===== config.mk =====
export PLATFORM = ihp-sg13g2
export DESIGN_NAME = mdu_sequencer
export DESIGN_NICKNAME = d
export VERILOG_FILES = /design/src/rtl/mdu_sequencer_pkg.sv /design/src/rtl/mdu_sequencer.sv
export SDC_FILE = /design/constraint.sdc
export NUM_CORES = 1
export LEC_CHECK = 0
export ABC_AREA = 1
export BUFFER_PORTS_ARGS = -buffer_cell sg13g2_buf_4
export CAP_MARGIN = 30
export CORE_MARGIN = 20
export CORE_UTILIZATION = 40
export CTS_CLUSTER_DIAMETER = 30
export DETAILED_ROUTE_END_ITERATION = 12
export SYNTH_ARGS = -nofsm -noshare
export SYNTH_HDL_FRONTEND = slang
export SYNTH_SLANG_ARGS = --single-unit

===== constraint.sdc =====
create_clock -name clk -period 7.7 [get_ports clk]
set_input_delay 0.385 -clock clk [delete_from_list [all_inputs] [get_ports clk]]
set_output_delay 0.385 -clock clk [all_outputs]
set_load 0.05 [all_outputs]

===== src/rtl/mdu_sequencer_pkg.sv =====
// Shared definitions for the multi-cycle multiply/divide unit: ALU opcodes
// that select it, FSM state encoding and flag bit positions. The ALU decode
// imports the same package so opcode values stay in one place.
package mdu_sequencer_pkg;

  // ALU opcodes routed to the multi-cycle unit
  localparam logic [4:0] ALU_MUL  = 5'd18;  // low word of unsigned product
  localparam logic [4:0] ALU_DIVU = 5'd19;  // unsigned quotient
  localparam logic [4:0] ALU_REMU = 5'd20;  // unsigned remainder

  // Bit positions inside the 4-bit {O,S,Z,C} flag vector
  localparam int FLAG_O = 3;
  localparam int FLAG_S = 2;
  localparam int FLAG_Z = 1;
  localparam int FLAG_C = 0;

  // Sequencer state encoding
  typedef enum logic [1:0] {
    ST_IDLE = 2'd0,
    ST_RUN  = 2'd1,
    ST_DONE = 2'd2
  } mdu_state_e;

  // True for the opcodes this unit executes
  function automatic logic is_mdu_op(input logic [4:0] op);
    return (op == ALU_MUL) || (op == ALU_DIVU) || (op == ALU_REMU);
  endfunction

endpackage


===== src/rtl/mdu_sequencer.sv =====
// Iterative multiply / unsigned divide sequencer.
//
// Handshake: an op is taken on a rising clock edge when the unit is IDLE,
// start=1, kill=0 and alu_op is MUL/DIVU/REMU; stall is high combinationally
// in that cycle and through RUN so upstream holds. The result is announced by
// a one-cycle done pulse (state DONE); result/flags stay put until the next
// done. There is no queuing: start outside IDLE is ignored.
//
// Datapath registers:
//   acc - product accumulator (mul) / partial remainder (div)
//   x   - multiplicand shifting left (mul) / dividend shifting into quotient (div)
//   y   - multiplier shifting right (mul) / divisor (div)
// One WIDTH+1 adder/subtractor is shared between the two algorithms.
module mdu_sequencer
  import mdu_sequencer_pkg::*;
#(
  parameter int WIDTH = 32,
  parameter int CNT_W = 6
) (
  input  logic             clk,
  input  logic             rst,
  input  logic             start,
  input  logic [4:0]       alu_op,
  input  logic [WIDTH-1:0] s_1,
  input  logic [WIDTH-1:0] s_2,
  input  logic             kill,
  output logic             stall,
  output logic             done,
  output logic [WIDTH-1:0] result,
  output logic [3:0]       flags
);

  mdu_state_e       state;
  logic [4:0]       op_q;
  logic [WIDTH-1:0] acc;
  logic [WIDTH-1:0] x;
  logic [WIDTH-1:0] y;
  logic [CNT_W-1:0] cnt;
  logic             div_zero;
  logic             rst_hold;

  logic             accept;
  logic             is_mul;
  logic [WIDTH:0]   shifted;
  logic [WIDTH:0]   add_a;
  logic [WIDTH:0]   add_b;
  logic [WIDTH+1:0] sum;
  logic             no_borrow;
  logic [WIDTH-1:0] acc_nx;
  logic [WIDTH-1:0] x_nx;
  logic [WIDTH-1:0] y_nx;
  logic [WIDTH-1:0] fin_result;
  logic [3:0]       fin_flags;
  logic             unused_sum_bit;

  // The cycle right after reset never accepts, so stall stays low there even
  // with start held high through reset.
  assign accept = (state == ST_IDLE) && start && is_mdu_op(alu_op) && !kill && !rst_hold;
  assign stall  = accept || (state == ST_RUN);

  // Shared adder: add for mul, restoring trial subtract for div
  always_comb begin
    is_mul    = (op_q == ALU_MUL);
    shifted   = {acc, x[WIDTH-1]};
    add_a     = is_mul ? {1'b0, acc} : shifted;
    add_b     = is_mul ? {1'b0, x} : ~{1'b0, y};
    sum       = {1'b0, add_a} + {1'b0, add_b} + {{(WIDTH+1){1'b0}}, !is_mul};
    // Carry out of the subtract means shifted >= divisor
    no_borrow = sum[WIDTH+1];
  end

  // Bit WIDTH of the sum is never needed: the product keeps only its low word
  // and a successful restoring subtract always leaves a remainder < divisor.
  assign unused_sum_bit = sum[WIDTH];

  // Next datapath values for one iteration step
  always_comb begin
    acc_nx = acc;
    x_nx   = x;
    y_nx   = y;
    if (is_mul) begin
      if (y[0]) acc_nx = sum[WIDTH-1:0];
      x_nx = x << 1;
      y_nx = y >> 1;
    end else begin
      acc_nx = no_borrow ? sum[WIDTH-1:0] : shifted[WIDTH-1:0];
      x_nx   = {x[WIDTH-2:0], no_borrow};
    end
  end

  // Final result and flags, taken from the values after the last step
  always_comb begin
    fin_result = acc_nx;
    if (div_zero) begin
      fin_result = (op_q == ALU_DIVU) ? {WIDTH{1'b1}} : x;
    end else if (op_q == ALU_DIVU) begin
      fin_result = x_nx;
    end
    fin_flags         = 4'b0000;
    fin_flags[FLAG_O] = 1'b0;
    fin_flags[FLAG_S] = fin_result[WIDTH-1];
    fin_flags[FLAG_Z] = (fin_result == '0);
    fin_flags[FLAG_C] = 1'b0;
  end

  // Sequencer FSM with operand latch, iteration counter and registered outputs.
  // Divide-by-zero spends a single RUN cycle with no arithmetic so its result
  // appears one cycle after acceptance instead of WIDTH.
  always_ff @(posedge clk) begin
    if (rst) begin
      state    <= ST_IDLE;
      op_q     <= '0;
      acc      <= '0;
      x        <= '0;
      y        <= '0;
      cnt      <= '0;
      div_zero <= 1'b0;
      rst_hold <= 1'b1;
      done     <= 1'b0;
      result   <= '0;
      flags    <= 4'b0000;
    end else begin
      rst_hold <= 1'b0;
      done     <= 1'b0;
      case (state)
        ST_IDLE: begin
          if (accept) begin
            op_q  <= alu_op;
            acc   <= '0;
            x     <= s_1;
            y     <= s_2;
            state <= ST_RUN;
            if ((alu_op != ALU_MUL) && (s_2 == '0)) begin
              div_zero <= 1'b1;
              cnt      <= CNT_W'(1);
            end else begin
              div_zero <= 1'b0;
              cnt      <= CNT_W'(WIDTH);
            end
          end
        end
        ST_RUN: begin
          if (kill) begin
            state <= ST_IDLE;
          end else begin
            if (!div_zero) begin
              acc <= acc_nx;
              x   <= x_nx;
              y   <= y_nx;
            end
            cnt <= cnt - CNT_W'(1);
            if (cnt == CNT_W'(1)) begin
              state  <= ST_DONE;
              done   <= 1'b1;
              result <= fin_result;
              flags  <= fin_flags;
            end
          end
        end
        ST_DONE: begin
          state <= ST_IDLE;
        end
        default: begin
          state <= ST_IDLE;
        end
      endcase
    end
  end

endmodule


# --- After elaboration in Yosys (flattened, before gate mapping) ---
# Cells that the tools add are included.
word_totals:
  reg_bits: 146
  inputBits: 73
  wordCells: 85
op_classes:
  add_sub_neg: 3
  n_eq_ne: 13
  n_mux: 33
  bitwise: 3
  n_reduce_logical: 22
op_table:
  columns: ["operator", "n"]
  rows:
  - ["$mux 32", 16]
  - ["$pmux 32 s2", 3]
  - ["$mux 33", 2]
  - ["$logic_not 32->1", 2]
  - ["$add 33x33->34", 1]
  - ["$add 34x1->34", 1]
  - ["$not 32->33", 1]
  - ["$eq 5x5->1 const B", 5]
  - ["$mux 6", 3]
  - ["$pmux 6 s2", 1]
  - ["$ne 2x2->1 const B", 4]
  - ["$eq 6x1->1 const B", 1]
  - ["$mux 2", 3]
  - ["$reduce_and 3->1", 2]
  - ["$sub 6x1->6 const B", 1]
  - ["$logic_and 1x1->1", 5]
  - ["$ne 5x5->1 const B", 1]
  - ["$reduce_and 5->1", 1]
  - ["$mux 1", 4]
  - ["$pmux 2 s2", 1]
  - ["$reduce_and 2->1", 2]
  - ["$reduce_and 4->1", 1]
  - ["$logic_not 1->1", 3]
  - ["$logic_or 1x1->1", 3]
  - ["other kinds (6)", 7]

# --- Depth between registers and ports, before layout ---
# Gate-level depths: netlist of the first run.
depth:
  word_depth: 9
  depth_mapped: 48
  mapped_depth_nobuf: 46

# --- Worst setup path after synthesis of the first run ---
# No wires, ideal clock.
synth_timing:
  kind: "register -> register"
  start: "reg op_q[2]"
  end: "reg flags[1]"
  setup_time_ps: 121
  t_arrival_ps: 3007
  setup_slack_ps: 4571
  path_stages_with_launch: 47
  path_buffers: 4
  synth_period_minus_slack_ps: 3129
  path_cell_list: "dfrbpq_1 > nor2_2 > nand3_1 > buf_4 > buf_16 > o21ai_1 > xor2_1 > nand2_2 > nand2_2 > nand2_2 > nand3_1 > nand3_1 > nand2_2 > nand2_2 > nand2_2 > nand3_1 > nand2_2 > nand2_2 > [11 not listed] > nand3_1 > nand2_2 > nand2_2 > nand2_2 > nand2_2 > nand2_2 > buf_8 > buf_8 > nand2_1 > nand3_1 > nand3_1 > a21oi_1 > nand2_2 > nor2_1 > nand2_2 > nor2_2 > nand2_2 > a21oi_2"
synth_between:
  elab_chain_len: 9
  word_cells_on_any_way: 15
synth_lines:
  columns: ["item", "line_no", "text"]
  rows:
  - ["start, declared", "mdu_sequencer.sv:34", "logic [4:0] op_q;"]
  - ["start signal, assigned", "mdu_sequencer.sv:128", "op_q <= alu_op;"]
  - ["$eq 5x5->1", "mdu_sequencer.sv:63", "is_mul = (op_q == ALU_MUL);"]
  - ["$mux 33 (on tied branches)", "mdu_sequencer.sv:65, mdu_sequencer.sv:66", null]
  - ["$add 33x33->34", "mdu_sequencer.sv:67", "sum = {1'b0, add_a} + {1'b0, add_b} + {{(WIDTH+1){1'b0}}, !is_mul};"]
  - ["$add 34x1->34", "mdu_sequencer.sv:67", null]
  - ["$mux 32 (on tied branches)", "mdu_sequencer.sv:86, mdu_sequencer.sv:82", null]
  - ["$mux 32", "mdu_sequencer.sv:81", "if (is_mul) begin"]
  - ["$mux 32", "mdu_sequencer.sv:96", "end else if (op_q == ALU_DIVU) begin"]
  - ["$mux 32 *", "mdu_sequencer.sv:94", "if (div_zero) begin"]
  - ["$logic_not 32->1 *", "mdu_sequencer.sv:102", "fin_flags[FLAG_Z] = (fin_result == '0);"]
  - ["end signal, assigned", "mdu_sequencer.sv:156", "flags <= fin_flags;"]
  - ["end, declared", "mdu_sequencer.sv:30", "output logic [3:0] flags"]
# Every way passes the cells marked *; elsewhere a longest branch is shown, timed or not.
# A chain may end at the register's enable or synchronous reset.

# --- Worst setup path after layout of the first run ---
layout_timing:
  start: "reg op_q[1]"
  end: "reg flags[1]"
# Same word-level chain as after synthesis.

==> metrics.txt, run 1 <==
# TYPE chip_impl_metric gauge
chip_impl_info{name="outcome",value="finished, violations left"} 1
chip_impl_info{name="violations_in_the_final_reports",value="fanout limit"} 1
chip_impl_metric{name="setup_violations",unit=""} 0
chip_impl_metric{name="synth_compound_area_frac",unit=""} 0.248
chip_impl_metric{name="die_h",unit="um"} 262
chip_impl_metric{name="grt_overflow",unit=""} 0
chip_impl_info{name="cpMostUsedCell",value="sg13g2_nand2_2"} 1
chip_impl_info{name="ys_dominant_reg_cell",value="sg13g2_dfrbpq_1"} 1
chip_impl_metric{name="post_cts.resized_instances",unit=""} 0
chip_impl_info{name="cp-end-kind",value="flip-flop"} 1
chip_impl_info{name="timing.hold.worst_endpoint",value="rst_hold$_DFF_P_"} 1
chip_impl_metric{name="hold_viol_final",unit=""} 0
chip_impl_metric{name="period_needed",unit="ns"} 4.63
chip_impl_metric{name="drt_pass1_iterations",unit=""} 5
chip_impl_metric{name="start_util",unit=""} 0.406
chip_impl_metric{name="power_total",unit="W"} 0.00231
chip_impl_info{name="rsz_0062_raised_after_global_routing",value="false"} 1
chip_impl_metric{name="route.metal4.wl",unit="um"} 1940
chip_impl_metric{name="top_level_ports",unit=""} 111
chip_impl_metric{name="cts-root-to-sink-buffers",unit=""} 3
chip_impl_metric{name="grt_max_degree",unit=""} 17
chip_impl_metric{name="detail-route-antenna-nets",unit=""} 0
chip_impl_info{name="rr_startpoint",value="op_q[1]$_SDFFE_PP0P_"} 1
chip_impl_metric{name="detailroute.via_count",unit=""} 11600
chip_impl_metric{name="worst_slew_margin_rel",unit=""} 0.848
chip_impl_metric{name="fin_worst_hold_slack",unit="ns"} 0.126
chip_impl_metric{name="final_min_period_over_clock_period",unit=""} 0.602
chip_impl_metric{name="arrival",unit="ns"} 4.88
chip_impl_info{name="synth_comb_area_leader",value="simple AND/OR/NAND/NOR gates"} 1
chip_impl_metric{name="max-vdd-ir-drop",unit="V"} 0.00142
chip_impl_metric{name="cts_sinks",unit=""} 145
chip_impl_metric{name="cts_inserted_buffers",unit=""} 49
chip_impl_metric{name="maxCapViolCount",unit=""} 0
chip_impl_metric{name="area_growth_syn_to_layout",unit="%"} 20.5
chip_impl_info{name="cp_slowest_cell",value="sg13g2_buf_1"} 1
chip_impl_metric{name="wl_metal3",unit="um"} 23700
chip_impl_metric{name="post_route_cells_drive_above_1_share",unit=""} 0.106
chip_impl_metric{name="yosysWarnings",unit=""} 1
chip_impl_metric{name="cts-hold-fix-buffers",unit=""} 0
chip_impl_info{name="commonest_non_fill_non_tap_cell_in_the_layout",value="sg13g2_a21oi_1"} 1
chip_impl_metric{name="number_of_global_route_vias_before_repair",unit=""} 11600
chip_impl_metric{name="synth_seq_area_share",unit=""} 0.359
chip_impl_metric{name="post_synth_mux_area_share",unit=""} 0
chip_impl_metric{name="tns",unit="ns"} 0
chip_impl_metric{name="detail_route.drc_violations",unit=""} 0
chip_impl_metric{name="die-area",unit="sq um"} 68900
chip_impl_metric{name="cts.reportedPaths.clkPinSlew",unit="ns"} 0.03
chip_impl_metric{name="yosys.area_share.xor_xnor",unit=""} 0.0242
chip_impl_metric{name="slew_viol_final",unit=""} 0
chip_impl_info{name="reg2reg_to",value="flags[1]$_SDFFE_PP0P_"} 1
chip_impl_metric{name="cts_setup_buffers",unit=""} 0
chip_impl_metric{name="setup_slack_reg_to_reg",unit="ns"} 3.07
chip_impl_info{name="clock_tree.root_cell",value="sg13g2_buf_8"} 1
chip_impl_metric{name="synth.ff_latch_count",unit=""} 145
chip_impl_info{name="layout_common_cells",value="sg13g2_a21oi_1 (350), sg13g2_nand2_1 (277), sg13g2_o21ai_1 (171)"} 1
chip_impl_metric{name="number_of_max_fanout_violations_in_the_final_report",unit=""} 1
chip_impl_info{name="critical_path.startpoint_type",value="flip-flop"} 1
chip_impl_metric{name="fin_ws",unit="ns"} 3.07
chip_impl_metric{name="gp_congestion",unit=""} 0.535
chip_impl_metric{name="synth-simple-area-share",unit=""} 0.269
chip_impl_metric{name="dpl_worst_slack",unit="ns"} 3.16
chip_impl_metric{name="wire_length_per_cell_after_detailed_routing",unit="um"} 25.2
chip_impl_metric{name="drt_wl_total",unit="um"} 49800
chip_impl_metric{name="max_clock_freq",unit="GHz"} 0.216
chip_impl_metric{name="finClkSkew",unit="ns"} 0.00613
chip_impl_metric{name="timing.critical_path.required",unit="ns"} 7.95
chip_impl_info{name="cts_tree",value="built"} 1
chip_impl_metric{name="initialDrtViolationCount",unit=""} 647
chip_impl_metric{name="ctsHtreeMaxLevel",unit=""} 5
chip_impl_metric{name="routedLengthmetal2",unit="um"} 24000
chip_impl_metric{name="dpl_hpwl",unit="um"} 40700
chip_impl_metric{name="vias_per_cell",unit=""} 5.89
chip_impl_metric{name="syn-instance-count",unit=""} 1616
chip_impl_metric{name="antenna_found_initial",unit=""} 0
chip_impl_metric{name="timing.hold.worst_path_depth",unit=""} 1
chip_impl_metric{name="die_w",unit="um"} 262
chip_impl_metric{name="postSynthAreaPerCell",unit="sq um"} 12.2
chip_impl_metric{name="syn-cell-area",unit="sq um"} 19800
chip_impl_info{name="hold_path.class",value="in2reg"} 1
chip_impl_info{name="hold_path_startpoint",value="rst"} 1
chip_impl_metric{name="standard_cell_core_area",unit="sq um"} 48700
chip_impl_metric{name="timing.reg2reg.worst_path_depth",unit=""} 45
chip_impl_metric{name="tapcell_cnt",unit=""} 0
chip_impl_metric{name="crit_path_max_incr_delay",unit="ns"} 0.24
chip_impl_metric{name="least_margin_pin_slew",unit="ns"} 0.381
chip_impl_metric{name="grt.total_usage",unit=""} 0.0956
chip_impl_metric{name="first_pass_grt_wire_length",unit="um"} 77000
chip_impl_metric{name="rows",unit=""} 58
chip_impl_metric{name="insertion_delay",unit="ns"} 0.37
chip_impl_metric{name="p_leak",unit="nW"} 1660
chip_impl_metric{name="port-buffer-count",unit=""} 108
chip_impl_metric{name="yosys.cell_types.count",unit=""} 34
chip_impl_metric{name="layout.filler_cells",unit=""} 3021
chip_impl_metric{name="worstPathMaxFanout",unit=""} 8
chip_impl_metric{name="num-nets-final",unit=""} 2032
chip_impl_info{name="path_class",value="reg2reg"} 1
chip_impl_metric{name="antenna_cells_inserted",unit=""} 0
chip_impl_metric{name="power_density",unit="nW/um^2"} 97.1
-- critical path, delay by kind of cell (launching register included) --
kind	cells	cell delay, ns
buf+inv	10	1.69
flops	1	0.18
simple gates	31	2.23
compound gates	4	0.42
-- cells in the mapped netlist (4+ instances only) --
master,count,area [sq um]
sg13g2_a21oi_1,350,3180
sg13g2_nand2_1,277,2010
sg13g2_o21ai_1,171,1550
sg13g2_nor2_1,162,1180
sg13g2_dfrbpq_1,145,7100
sg13g2_inv_1,124,675
sg13g2_nand3_1,104,943
sg13g2_buf_1,79,573
sg13g2_nand2_2,37,403
sg13g2_nor2b_1,29,263
sg13g2_nand2b_1,24,218
sg13g2_xnor2_1,17,247
sg13g2_buf_8,16,377
sg13g2_xor2_1,16,232
sg13g2_nor4_1,9,98.0
sg13g2_buf_2,8,72.6
sg13g2_a21oi_2,6,87.1
sg13g2_buf_4,6,87.1
sg13g2_nor2_2,6,65.3
sg13g2_nand4_1,4,43.5
-- routing by layer --
metal	GRT usage	vias up	part of all wire
Metal5	0	-	0.0015
Metal4	0.00164	8	0.039
Metal3	0.165	314	0.48
Metal2	0.221	5258	0.48
Metal1	-	6031	-
-- sequential cells by signal, indices dropped and copies added (netlist names) --
| register | flops |
|---|---|
| flags | 2 |
| x | 32 |
| div_zero | 1 |
| cnt | 6 |
| op_q | 5 |
| y | 32 |
| result | 31 |
| done | 1 |
| acc | 32 |
| rst_hold | 1 |
| state | 2 |
-- metrics by stage --
| step | area, sq um | utilization | instances |
|---|---|---|---|
| floorplan | 20800 | - | 1761 |
| global placement | 22300 | 0.457 | 1908 |
| detailed placement | 22300 | 0.457 | 1908 |
| CTS | 23800 | 0.489 | 1972 |
| global route | 23800 | 0.489 | 1972 |
| finish | 23800 | 0.489 | 1972 |
-- area by class of cell --
type | count | area [sq um] | area share
Sequential cell | 145 | 7100 | 0.298
Tie cell | 147 | 1070 | 0.0448
Inverter | 127 | 704 | 0.0295
Clock inverter | 15 | 81.6 | 0.00343
Clock buffer | 49 | 1500 | 0.0631
Multi-Input combinational cell | 1229 | 10700 | 0.449
Timing Repair Buffer | 260 | 2670 | 0.112
-- where the power goes --
part	internal [W]	total [W]	switching [W]
Clock	0.000622	0.000921	0.000298
Sequential	0.00103	0.00103	0.00000344
Combinational	0.000124	0.000361	0.000237
-- worst max path at each step --
| stage | from | to |
|---|---|---|
| floorplan | op_q[2]$_SDFFE_PP0P_ | flags[1]$_SDFFE_PP0P_ |
| global placement | op_q[1]$_SDFFE_PP0P_ | flags[1]$_SDFFE_PP0P_ |
| detailed placement | op_q[1]$_SDFFE_PP0P_ | flags[1]$_SDFFE_PP0P_ |
| CTS | op_q[1]$_SDFFE_PP0P_ | flags[1]$_SDFFE_PP0P_ |
| global route | op_q[1]$_SDFFE_PP0P_ | flags[1]$_SDFFE_PP0P_ |
| finish | op_q[1]$_SDFFE_PP0P_ | flags[1]$_SDFFE_PP0P_ |
-- cell families after synthesis --
family                    after synthesis
AOI/OAI and AO/OA                     534
xor gates and xnor gates               33
buffers and inverters                 240
DFF                                   145
other                                   2
and+or+nand+nor                       662
No activity file was read; power rests on OpenSTA's default activity.
==> run 2: changes to the inputs <==
--- a/config.mk
+++ b/config.mk
@@ -5,7 +5,7 @@
 export SDC_FILE = /design/constraint.sdc
 export NUM_CORES = 1
 export LEC_CHECK = 0
-export ABC_AREA = 1
+export ABC_AREA = 0
 export BUFFER_PORTS_ARGS = -buffer_cell sg13g2_buf_4
 export CAP_MARGIN = 30
 export CORE_MARGIN = 20
==> constraint.sdc (replaced) <==
create_clock -name clk -period 4 [get_ports clk]
set_input_delay 0.2 -clock clk [delete_from_list [all_inputs] [get_ports clk]]
set_output_delay 0.2 -clock clk [all_outputs]
set_load 0.05 [all_outputs]
==> run 2 against run 1 <==
Compared with the run above: the flow still finishes with violations (fanout limit); worst setup slack got worse by 2.5 ns; first-iteration DRC count increased by 67%; synthesized cell count increased by 26%; total power increased by 80%; via count increased by 28%; count of clock-buffer cells in the layout unchanged; fmax increased by 33%; final cell count increased by 17%; highest routed layer unchanged.
==> metrics.txt, run 2 <==
# TYPE chip_impl_metric gauge
chip_impl_info{name="cp_slowest_cell",value="sg13g2_nand3_1"} 1
chip_impl_metric{name="yosys.cell_types.count",unit=""} 41
chip_impl_info{name="yosys.cell_count.top_type",value="sg13g2_nand2_1"} 1
chip_impl_metric{name="gp_congestion",unit=""} 0.538
chip_impl_metric{name="seq_power_share",unit=""} 0.476
chip_impl_metric{name="max_clock_freq",unit="GHz"} 0.288
chip_impl_info{name="commonest_non_fill_non_tap_cell_in_the_layout",value="sg13g2_nand2_1"} 1
chip_impl_metric{name="grt_max_degree",unit=""} 17
chip_impl_metric{name="syn-cell-area",unit="sq um"} 25200
chip_impl_metric{name="post_cts.resized_instances",unit=""} 0
chip_impl_metric{name="grt_overflow",unit=""} 0
chip_impl_metric{name="cts.reportedPaths.clkPinSlew",unit="ns"} 0.03
chip_impl_info{name="ys_top_cells_by_area",value="sg13g2_dfrbpq_1 (28%), sg13g2_a21oi_1 (9.1%), sg13g2_nand2_1 (7.4%)"} 1
chip_impl_metric{name="antenna_cells_inserted",unit=""} 0
chip_impl_metric{name="setup_violations",unit=""} 0
chip_impl_metric{name="port-buffer-count",unit=""} 108
chip_impl_info{name="critPathTopFamily",value="buffers and inverters"} 1
chip_impl_metric{name="final_min_period_over_clock_period",unit=""} 0.869
chip_impl_metric{name="top_level_ports",unit=""} 111
chip_impl_metric{name="power_density",unit="nW/um^2"} 146
chip_impl_metric{name="area_growth_syn_to_layout",unit="%"} 12.6
chip_impl_metric{name="p_int",unit="W"} 0.00334
chip_impl_metric{name="timing.critical_path.required",unit="ns"} 4.25
chip_impl_metric{name="layout.core_utilization",unit=""} 0.461
chip_impl_metric{name="tns",unit="ns"} 0
chip_impl_metric{name="tapcell_cnt",unit=""} 0
chip_impl_metric{name="postSynthAreaPerCell",unit="sq um"} 12.4
chip_impl_metric{name="slew_viol_final",unit=""} 0
chip_impl_metric{name="detail_route.drc_violations",unit=""} 0
chip_impl_metric{name="yosysWarnings",unit=""} 1
chip_impl_metric{name="insertion_delay",unit="ns"} 0.38
chip_impl_metric{name="synth.ff_latch_count",unit=""} 145
chip_impl_info{name="ys_dominant_reg_cell",value="sg13g2_dfrbpq_1"} 1
chip_impl_metric{name="worstPathMaxFanout",unit=""} 8
chip_impl_metric{name="p_leak",unit="nW"} 2190
chip_impl_info{name="cpMostUsedCell",value="sg13g2_buf_1"} 1
chip_impl_metric{name="grt.total_usage",unit=""} 0.104
chip_impl_info{name="outcome",value="finished, violations left"} 1
chip_impl_info{name="ys_top_cells_by_count",value="sg13g2_nand2_1 (259), sg13g2_a21oi_1 (253), sg13g2_nor2_1 (249), sg13g2_buf_1 (155), sg13g2_dfrbpq_1 (145)"} 1
chip_impl_info{name="path_class",value="reg2reg"} 1
chip_impl_metric{name="num-nets-final",unit=""} 2369
chip_impl_info{name="cp-end-kind",value="flip-flop"} 1
chip_impl_metric{name="number_of_max_fanout_violations_in_the_final_report",unit=""} 1
chip_impl_info{name="violations_in_the_final_reports",value="fanout limit"} 1
chip_impl_metric{name="cts_inserted_buffers",unit=""} 49
chip_impl_metric{name="period_needed",unit="ns"} 3.48
chip_impl_metric{name="die_h",unit="um"} 291
chip_impl_metric{name="post_route_cells_drive_above_1_share",unit=""} 0.0767
chip_impl_metric{name="synthDominantCellAreaShare",unit=""} 0.281
chip_impl_metric{name="least_margin_pin_slew",unit="ns"} 0.625
chip_impl_metric{name="share_comb_of_total_power",unit=""} 0.096
chip_impl_metric{name="rows",unit=""} 65
chip_impl_metric{name="max-vdd-ir-drop",unit="V"} 0.0108
chip_impl_info{name="cell_type_with_the_highest_aggregate_area_in_the_netlist",value="sg13g2_dfrbpq_1"} 1
chip_impl_metric{name="arrival",unit="ns"} 3.72
chip_impl_metric{name="syn-instance-count",unit=""} 2035
chip_impl_metric{name="power.switching",unit="W"} 0.000811
chip_impl_metric{name="initialDrtViolationCount",unit=""} 1079
chip_impl_info{name="layout_common_cells",value="sg13g2_nand2_1 (259), sg13g2_a21oi_1 (253), sg13g2_nor2_1 (249)"} 1
chip_impl_metric{name="antenna_found_initial",unit=""} 0
chip_impl_metric{name="clock_power_share",unit=""} 0.428
chip_impl_metric{name="detail-route-antenna-nets",unit=""} 0
chip_impl_info{name="hold_path.class",value="in2reg"} 1
chip_impl_info{name="cp_cell_sequence",value="nor2_2 -> nand3_1 -> buf_1 -> buf_1 -> buf_1 -> mux2_1 -> nor2_1 -> a21o_1 -> nand2_1 -> o21ai_1 -> a221oi_1 -> buf_2 -> buf_2 -> buf_1 -> or3_1 -> nand3_1 -> a21o_1 -> a221oi_1 -> nand3_1 -> o21ai_1"} 1
chip_impl_metric{name="crit_path_max_incr_delay",unit="ns"} 0.25
chip_impl_info{name="cts_tree",value="built"} 1
chip_impl_metric{name="drt_pass1_iterations",unit=""} 5
chip_impl_metric{name="post_place_instance_area",unit="sq um"} 26800
chip_impl_metric{name="ctsHtreeMaxLevel",unit=""} 5
chip_impl_info{name="rsz_0062_raised_after_global_routing",value="false"} 1
chip_impl_metric{name="vias_per_cell",unit=""} 6.46
chip_impl_metric{name="wire_length_per_cell_after_detailed_routing",unit="um"} 29.5
chip_impl_metric{name="standard_cell_core_area",unit="sq um"} 61700
chip_impl_metric{name="drt_wl_total",unit="um"} 68000
chip_impl_metric{name="cts-root-to-sink-buffers",unit=""} 3
chip_impl_metric{name="die_w",unit="um"} 291
chip_impl_metric{name="first_pass_grt_wire_length",unit="um"} 103000
chip_impl_metric{name="worst_slew_margin_rel",unit=""} 0.751
chip_impl_info{name="largestRegisters",value="acc x32, x x32, y x32"} 1
chip_impl_metric{name="crit_path_buffers_inverters",unit=""} 6
chip_impl_metric{name="switching_share",unit=""} 0.195
chip_impl_metric{name="dpl_hpwl",unit="um"} 55300
chip_impl_metric{name="maxCapViolCount",unit=""} 0
chip_impl_info{name="clock_tree.root_cell",value="sg13g2_buf_8"} 1
chip_impl_metric{name="detailroute.via_count",unit=""} 14900
chip_impl_metric{name="fin_area",unit="sq um"} 28400
chip_impl_metric{name="number_of_global_route_vias_before_repair",unit=""} 14500
chip_impl_metric{name="hold_viol_final",unit=""} 0
chip_impl_metric{name="cts_sinks",unit=""} 145
chip_impl_metric{name="finClkSkew",unit="ns"} 0.00759
chip_impl_metric{name="start_util",unit=""} 0.409
chip_impl_metric{name="die-area",unit="sq um"} 84800
chip_impl_metric{name="synth_seq_area_share",unit=""} 0.281
chip_impl_info{name="critical_path.startpoint_type",value="flip-flop"} 1
-- run 2: cell types whose count changed after synthesis, sizes merged, moves of 54 or more --
cell   previous run  this run
nor2            168       250
mux2              0        72
nand2           314       260
buf             112       258
inv             127        56
nor3              3        65
a21oi           356       254
-- run 2: stage by stage --
step / instances / total power [W] / hold WS [ns] / setup slack (ns)
after floorplan: 2180 / 0.00229 / 0.232 / 1.11
after global placement: 2242 / 0.00238 / 0.280 / 0.734
after detailed placement: 2242 / 0.00238 / 0.284 / 0.619
after CTS: 2309 / 0.00416 / 0.00428 / 0.569
after global routing: 2309 / 0.00427 / 0.0250 / 0.316
final: 2309 / 0.00416 / 0.0392 / 0.525
-- run 2: power groups by stage --
stage	clock [W]	combinational [W]	sequential [W]
after CTS	0.00179	0.000391	0.00198
final	0.00178	0.000398	0.00198
after floorplan	0	0.000300	0.00199
after global routing	0.00186	0.000434	0.00198
after detailed placement	0	0.000386	0.00199
after global placement	0	0.000382	0.00199
-- run 2: kinds of logic after synthesis --
kind of cell,after synthesis,share of synthesized area
xor+xnor,81,0.0466
flops,145,0.281
mux,72,0.0518
buf+inv,314,0.116
compound gates,497,0.194
simple gates,924,0.310
other cells,2,0.000575
-- run 2: path summary, 6_finish.rpt --
check,cells after the start,to,slack [ns],from
worst min-delay path,3,op_q[0]$_SDFFE_PP0P_,0.04,alu_op[0]
worst min register to register,1,op_q[3]$_SDFFE_PP0P_,0.30,op_q[3]$_SDFFE_PP0P_
worst max-delay path,20,flags[1]$_SDFFE_PP0P_,0.52,op_q[2]$_SDFFE_PP0P_
worst max register to register,20,flags[1]$_SDFFE_PP0P_,0.52,op_q[2]$_SDFFE_PP0P_
-- run 2: repair_timing --
item	CTS	global route
hold buffers	3	0
endpoints found under the hold margin	5	0
setup buffers	0	0
-- run 2: tightest hold or removal path: cells and delay by family --
kind / cells / cell delay [ns]
AOI/OAI and AO/OA: 1 / 0.06
and+or+nand+nor: 1 / 0.05
buffers and inverters: 1 / 0.06
-- run 2: area by class of cell --
type | instances | area (sq um)
clock inverter | 15 | 81.6
sequential | 145 | 7100
fill | 3882 | 33200
tie | 147 | 1070
multi-input combinational | 1574 | 15200
clock buffer | 49 | 1500
inverter | 56 | 310
timing repair buffer | 323 | 3160
-- run 2: metal layers --
metal,vias to the layer above,global-route usage,routed length (um)
Metal1,7371,-,-
Metal2,6824,0.255,33500
Metal3,692,0.161,29000
Metal4,18,0.0107,5380
Metal5,-,0,163
==> run 3: changes to the inputs <==
--- a/config.mk
+++ b/config.mk
@@ -5,7 +5,7 @@
 export SDC_FILE = /design/constraint.sdc
 export NUM_CORES = 1
 export LEC_CHECK = 0
-export ABC_AREA = 0
+export ABC_AREA = 1
 export BUFFER_PORTS_ARGS = -buffer_cell sg13g2_buf_4
 export CAP_MARGIN = 30
 export CORE_MARGIN = 20
==> run 3 against run 2 <==
Compared with the run above: the run still ends with fanout limit unresolved; clock skew increased by 0.017 ns; non-clock buffer count grew 15; register-to-register slack worse by 0.28 ns; combinational power up 110%; total power rose by 10%.
==> metrics.txt, run 3 (synthesis results as in run 1) <==
# TYPE chip_impl_metric gauge
chip_impl_metric{name="insertion_delay",unit="ns"} 0.38
chip_impl_metric{name="cts.reportedPaths.clkPinSlew",unit="ns"} 0.03
chip_impl_metric{name="power_total",unit="W"} 0.00458
chip_impl_metric{name="worstPathMaxFanout",unit=""} 8
chip_impl_metric{name="cts_inserted_buffers",unit=""} 49
chip_impl_metric{name="dpl_worst_slack",unit="ns"} 0.0103
chip_impl_metric{name="cts_sinks",unit=""} 145
chip_impl_metric{name="cts-root-to-sink-buffers",unit=""} 3
chip_impl_metric{name="layout.filler_cells",unit=""} 3025
chip_impl_metric{name="crit_path_max_incr_delay",unit="ns"} 0.18
chip_impl_metric{name="tapcell_cnt",unit=""} 0
chip_impl_metric{name="rows",unit=""} 58
chip_impl_metric{name="hold_viol_final",unit=""} 0
chip_impl_metric{name="top_level_ports",unit=""} 111
chip_impl_metric{name="route.metal4.wl",unit="um"} 2340
chip_impl_info{name="path_class",value="reg2reg"} 1
chip_impl_metric{name="timing.critical_path.required",unit="ns"} 4.23
chip_impl_metric{name="grt_max_degree",unit=""} 17
chip_impl_info{name="rr_startpoint",value="op_q[3]$_SDFFE_PP0P_"} 1
chip_impl_metric{name="final-instance-count-excl-fill",unit=""} 2050
chip_impl_metric{name="p_leak",unit="nW"} 1610
chip_impl_metric{name="initialDrtViolationCount",unit=""} 643
chip_impl_info{name="layout_common_cells",value="sg13g2_a21oi_1 (333), sg13g2_nand2_1 (274), sg13g2_buf_1 (205)"} 1
chip_impl_metric{name="fin_ws",unit="ns"} 0.243
chip_impl_metric{name="max-vdd-ir-drop",unit="V"} 0.00452
chip_impl_metric{name="period_needed",unit="ns"} 3.76
chip_impl_metric{name="num-nets-final",unit=""} 2110
chip_impl_info{name="critical_path.startpoint_type",value="flip-flop"} 1
chip_impl_metric{name="maxCapViolCount",unit=""} 0
chip_impl_info{name="commonest_non_fill_non_tap_cell_in_the_layout",value="sg13g2_a21oi_1"} 1
chip_impl_metric{name="final_min_period_over_clock_period",unit=""} 0.939
chip_impl_info{name="cp_slowest_cell",value="sg13g2_dfrbpq_2"} 1
chip_impl_metric{name="area_growth_syn_to_layout",unit="%"} 25.1
chip_impl_info{name="clock_tree.root_cell",value="sg13g2_buf_8"} 1
chip_impl_metric{name="die_h",unit="um"} 262
chip_impl_metric{name="grt_overflow",unit=""} 0
chip_impl_metric{name="gp_congestion",unit=""} 0.548
chip_impl_metric{name="antenna_cells_inserted",unit=""} 0
chip_impl_metric{name="antenna_found_initial",unit=""} 0
chip_impl_metric{name="layout.core_utilization",unit=""} 0.508
chip_impl_metric{name="slew_viol_final",unit=""} 0
chip_impl_metric{name="max_clock_freq",unit="GHz"} 0.266
chip_impl_metric{name="post-place-cells",unit=""} 1941
chip_impl_metric{name="layout.area.seq",unit="sq um"} 7110
chip_impl_metric{name="setup_violations",unit=""} 0
chip_impl_info{name="hold_path_startpoint",value="s_1[29]"} 1
chip_impl_metric{name="wl_metal3",unit="um"} 23600
chip_impl_metric{name="ctsHtreeMaxLevel",unit=""} 5
chip_impl_info{name="hold_path.class",value="in2reg"} 1
chip_impl_metric{name="number_of_max_fanout_violations_in_the_final_report",unit=""} 1
chip_impl_metric{name="drt_pass1_iterations",unit=""} 5
chip_impl_metric{name="routedLengthmetal2",unit="um"} 24600
chip_impl_metric{name="vias_per_cell",unit=""} 5.88
chip_impl_metric{name="detailroute.via_count",unit=""} 12100
chip_impl_metric{name="wire_length_per_cell_after_detailed_routing",unit="um"} 24.7
chip_impl_info{name="cts_tree",value="built"} 1
chip_impl_info{name="outcome",value="finished, violations left"} 1
chip_impl_metric{name="tns",unit="ns"} 0
chip_impl_metric{name="finClkSkew",unit="ns"} 0.0241
chip_impl_metric{name="number_of_global_route_vias_before_repair",unit=""} 11700
chip_impl_metric{name="detail_route.drc_violations",unit=""} 0
chip_impl_info{name="cpMostUsedCell",value="sg13g2_nand2_2"} 1
chip_impl_metric{name="start_util",unit=""} 0.406
chip_impl_metric{name="dpl_hpwl",unit="um"} 40800
chip_impl_info{name="violations_in_the_final_reports",value="fanout limit"} 1
chip_impl_metric{name="die-area",unit="sq um"} 68900
chip_impl_metric{name="grt.total_usage",unit=""} 0.0951
chip_impl_info{name="worstSetupStartpoint",value="op_q[3]$_SDFFE_PP0P_"} 1
chip_impl_metric{name="die_w",unit="um"} 262
chip_impl_metric{name="multi_input_gate_area_in_the_final_layout",unit="sq um"} 10800
chip_impl_metric{name="power_density",unit="nW/um^2"} 185
chip_impl_info{name="cp-end-kind",value="flip-flop"} 1
chip_impl_metric{name="post_route_cells_drive_above_1_share",unit=""} 0.124
chip_impl_metric{name="first_pass_grt_wire_length",unit="um"} 77300
chip_impl_metric{name="arrival",unit="ns"} 3.99
chip_impl_metric{name="drt_wl_total",unit="um"} 50600
chip_impl_metric{name="standard_cell_core_area",unit="sq um"} 48700
chip_impl_metric{name="port-buffer-count",unit=""} 108
chip_impl_info{name="largestRegisters",value="acc x32, x x32, y x32"} 1
chip_impl_metric{name="worst_slew_margin_rel",unit=""} 0.814
chip_impl_metric{name="least_margin_pin_slew",unit="ns"} 0.466
chip_impl_metric{name="detail-route-antenna-nets",unit=""} 0
## run 3: worst paths after layout
check,to,slack [ns],depth (start not counted)
setup / recovery,flags[1]$_SDFFE_PP0P_,0.24,45
hold / removal,x[29]$_SDFFE_PP0P_,0.04,3
setup reg to reg,flags[1]$_SDFFE_PP0P_,0.24,45
hold reg to reg,op_q[3]$_SDFFE_PP0P_,0.30,1
## run 3: area by class of cell
class,count,share of cell area
clock buffer,49,0.0608
tie,147,0.0431
clock inverter,15,0.00330
inverter,127,0.0284
multi-input combinational,1229,0.438
sequential,145,0.287
timing repair buffer,338,0.139
## run 3: metal layers
layer	GRT usage	vias to the layer above	share of wire
Metal5	0	-	0.00032
Metal4	0.00176	4	0.046
Metal3	0.162	424	0.47
Metal2	0.223	5451	0.49
Metal1	-	6178	-
## run 3: timing repair
action                     4_1_cts  5_1_grt
pin swaps                        0       29
setup endpoints to repair        1       12
hold endpoints to repair         2       11
hold buffers                     1       11
resized for setup                1       42
gates cloned                     0        0
setup buffers                    0       33
## run 3: per-stage QoR
stage               instance area, sq um  hold slack [ns]
finish                             24700           0.0382
global placement                   22500            0.284
global route                       24700          0.00504
detailed placement                 22500            0.296
CTS                                24100          0.00592
floorplan                          20800            0.232
## run 3: report_power, final
| group | internal [W] | switching [W] |
|---|---|---|
| Sequential | 0.00198 | 0.00000674 |
| Combinational | 0.000335 | 0.000505 |
| Clock | 0.00120 | 0.000560 |
## run 3: worst max-delay path: cells and delay by family, from the launching register on
family / cells / cell delay, ns
AND/OR/NAND/NOR: 38 / 2.61
buffers and inverters: 3 / 0.36
AO/OA/AOI/OAI: 3 / 0.32
flip-flops: 1 / 0.18
XOR/XNOR: 1 / 0.17
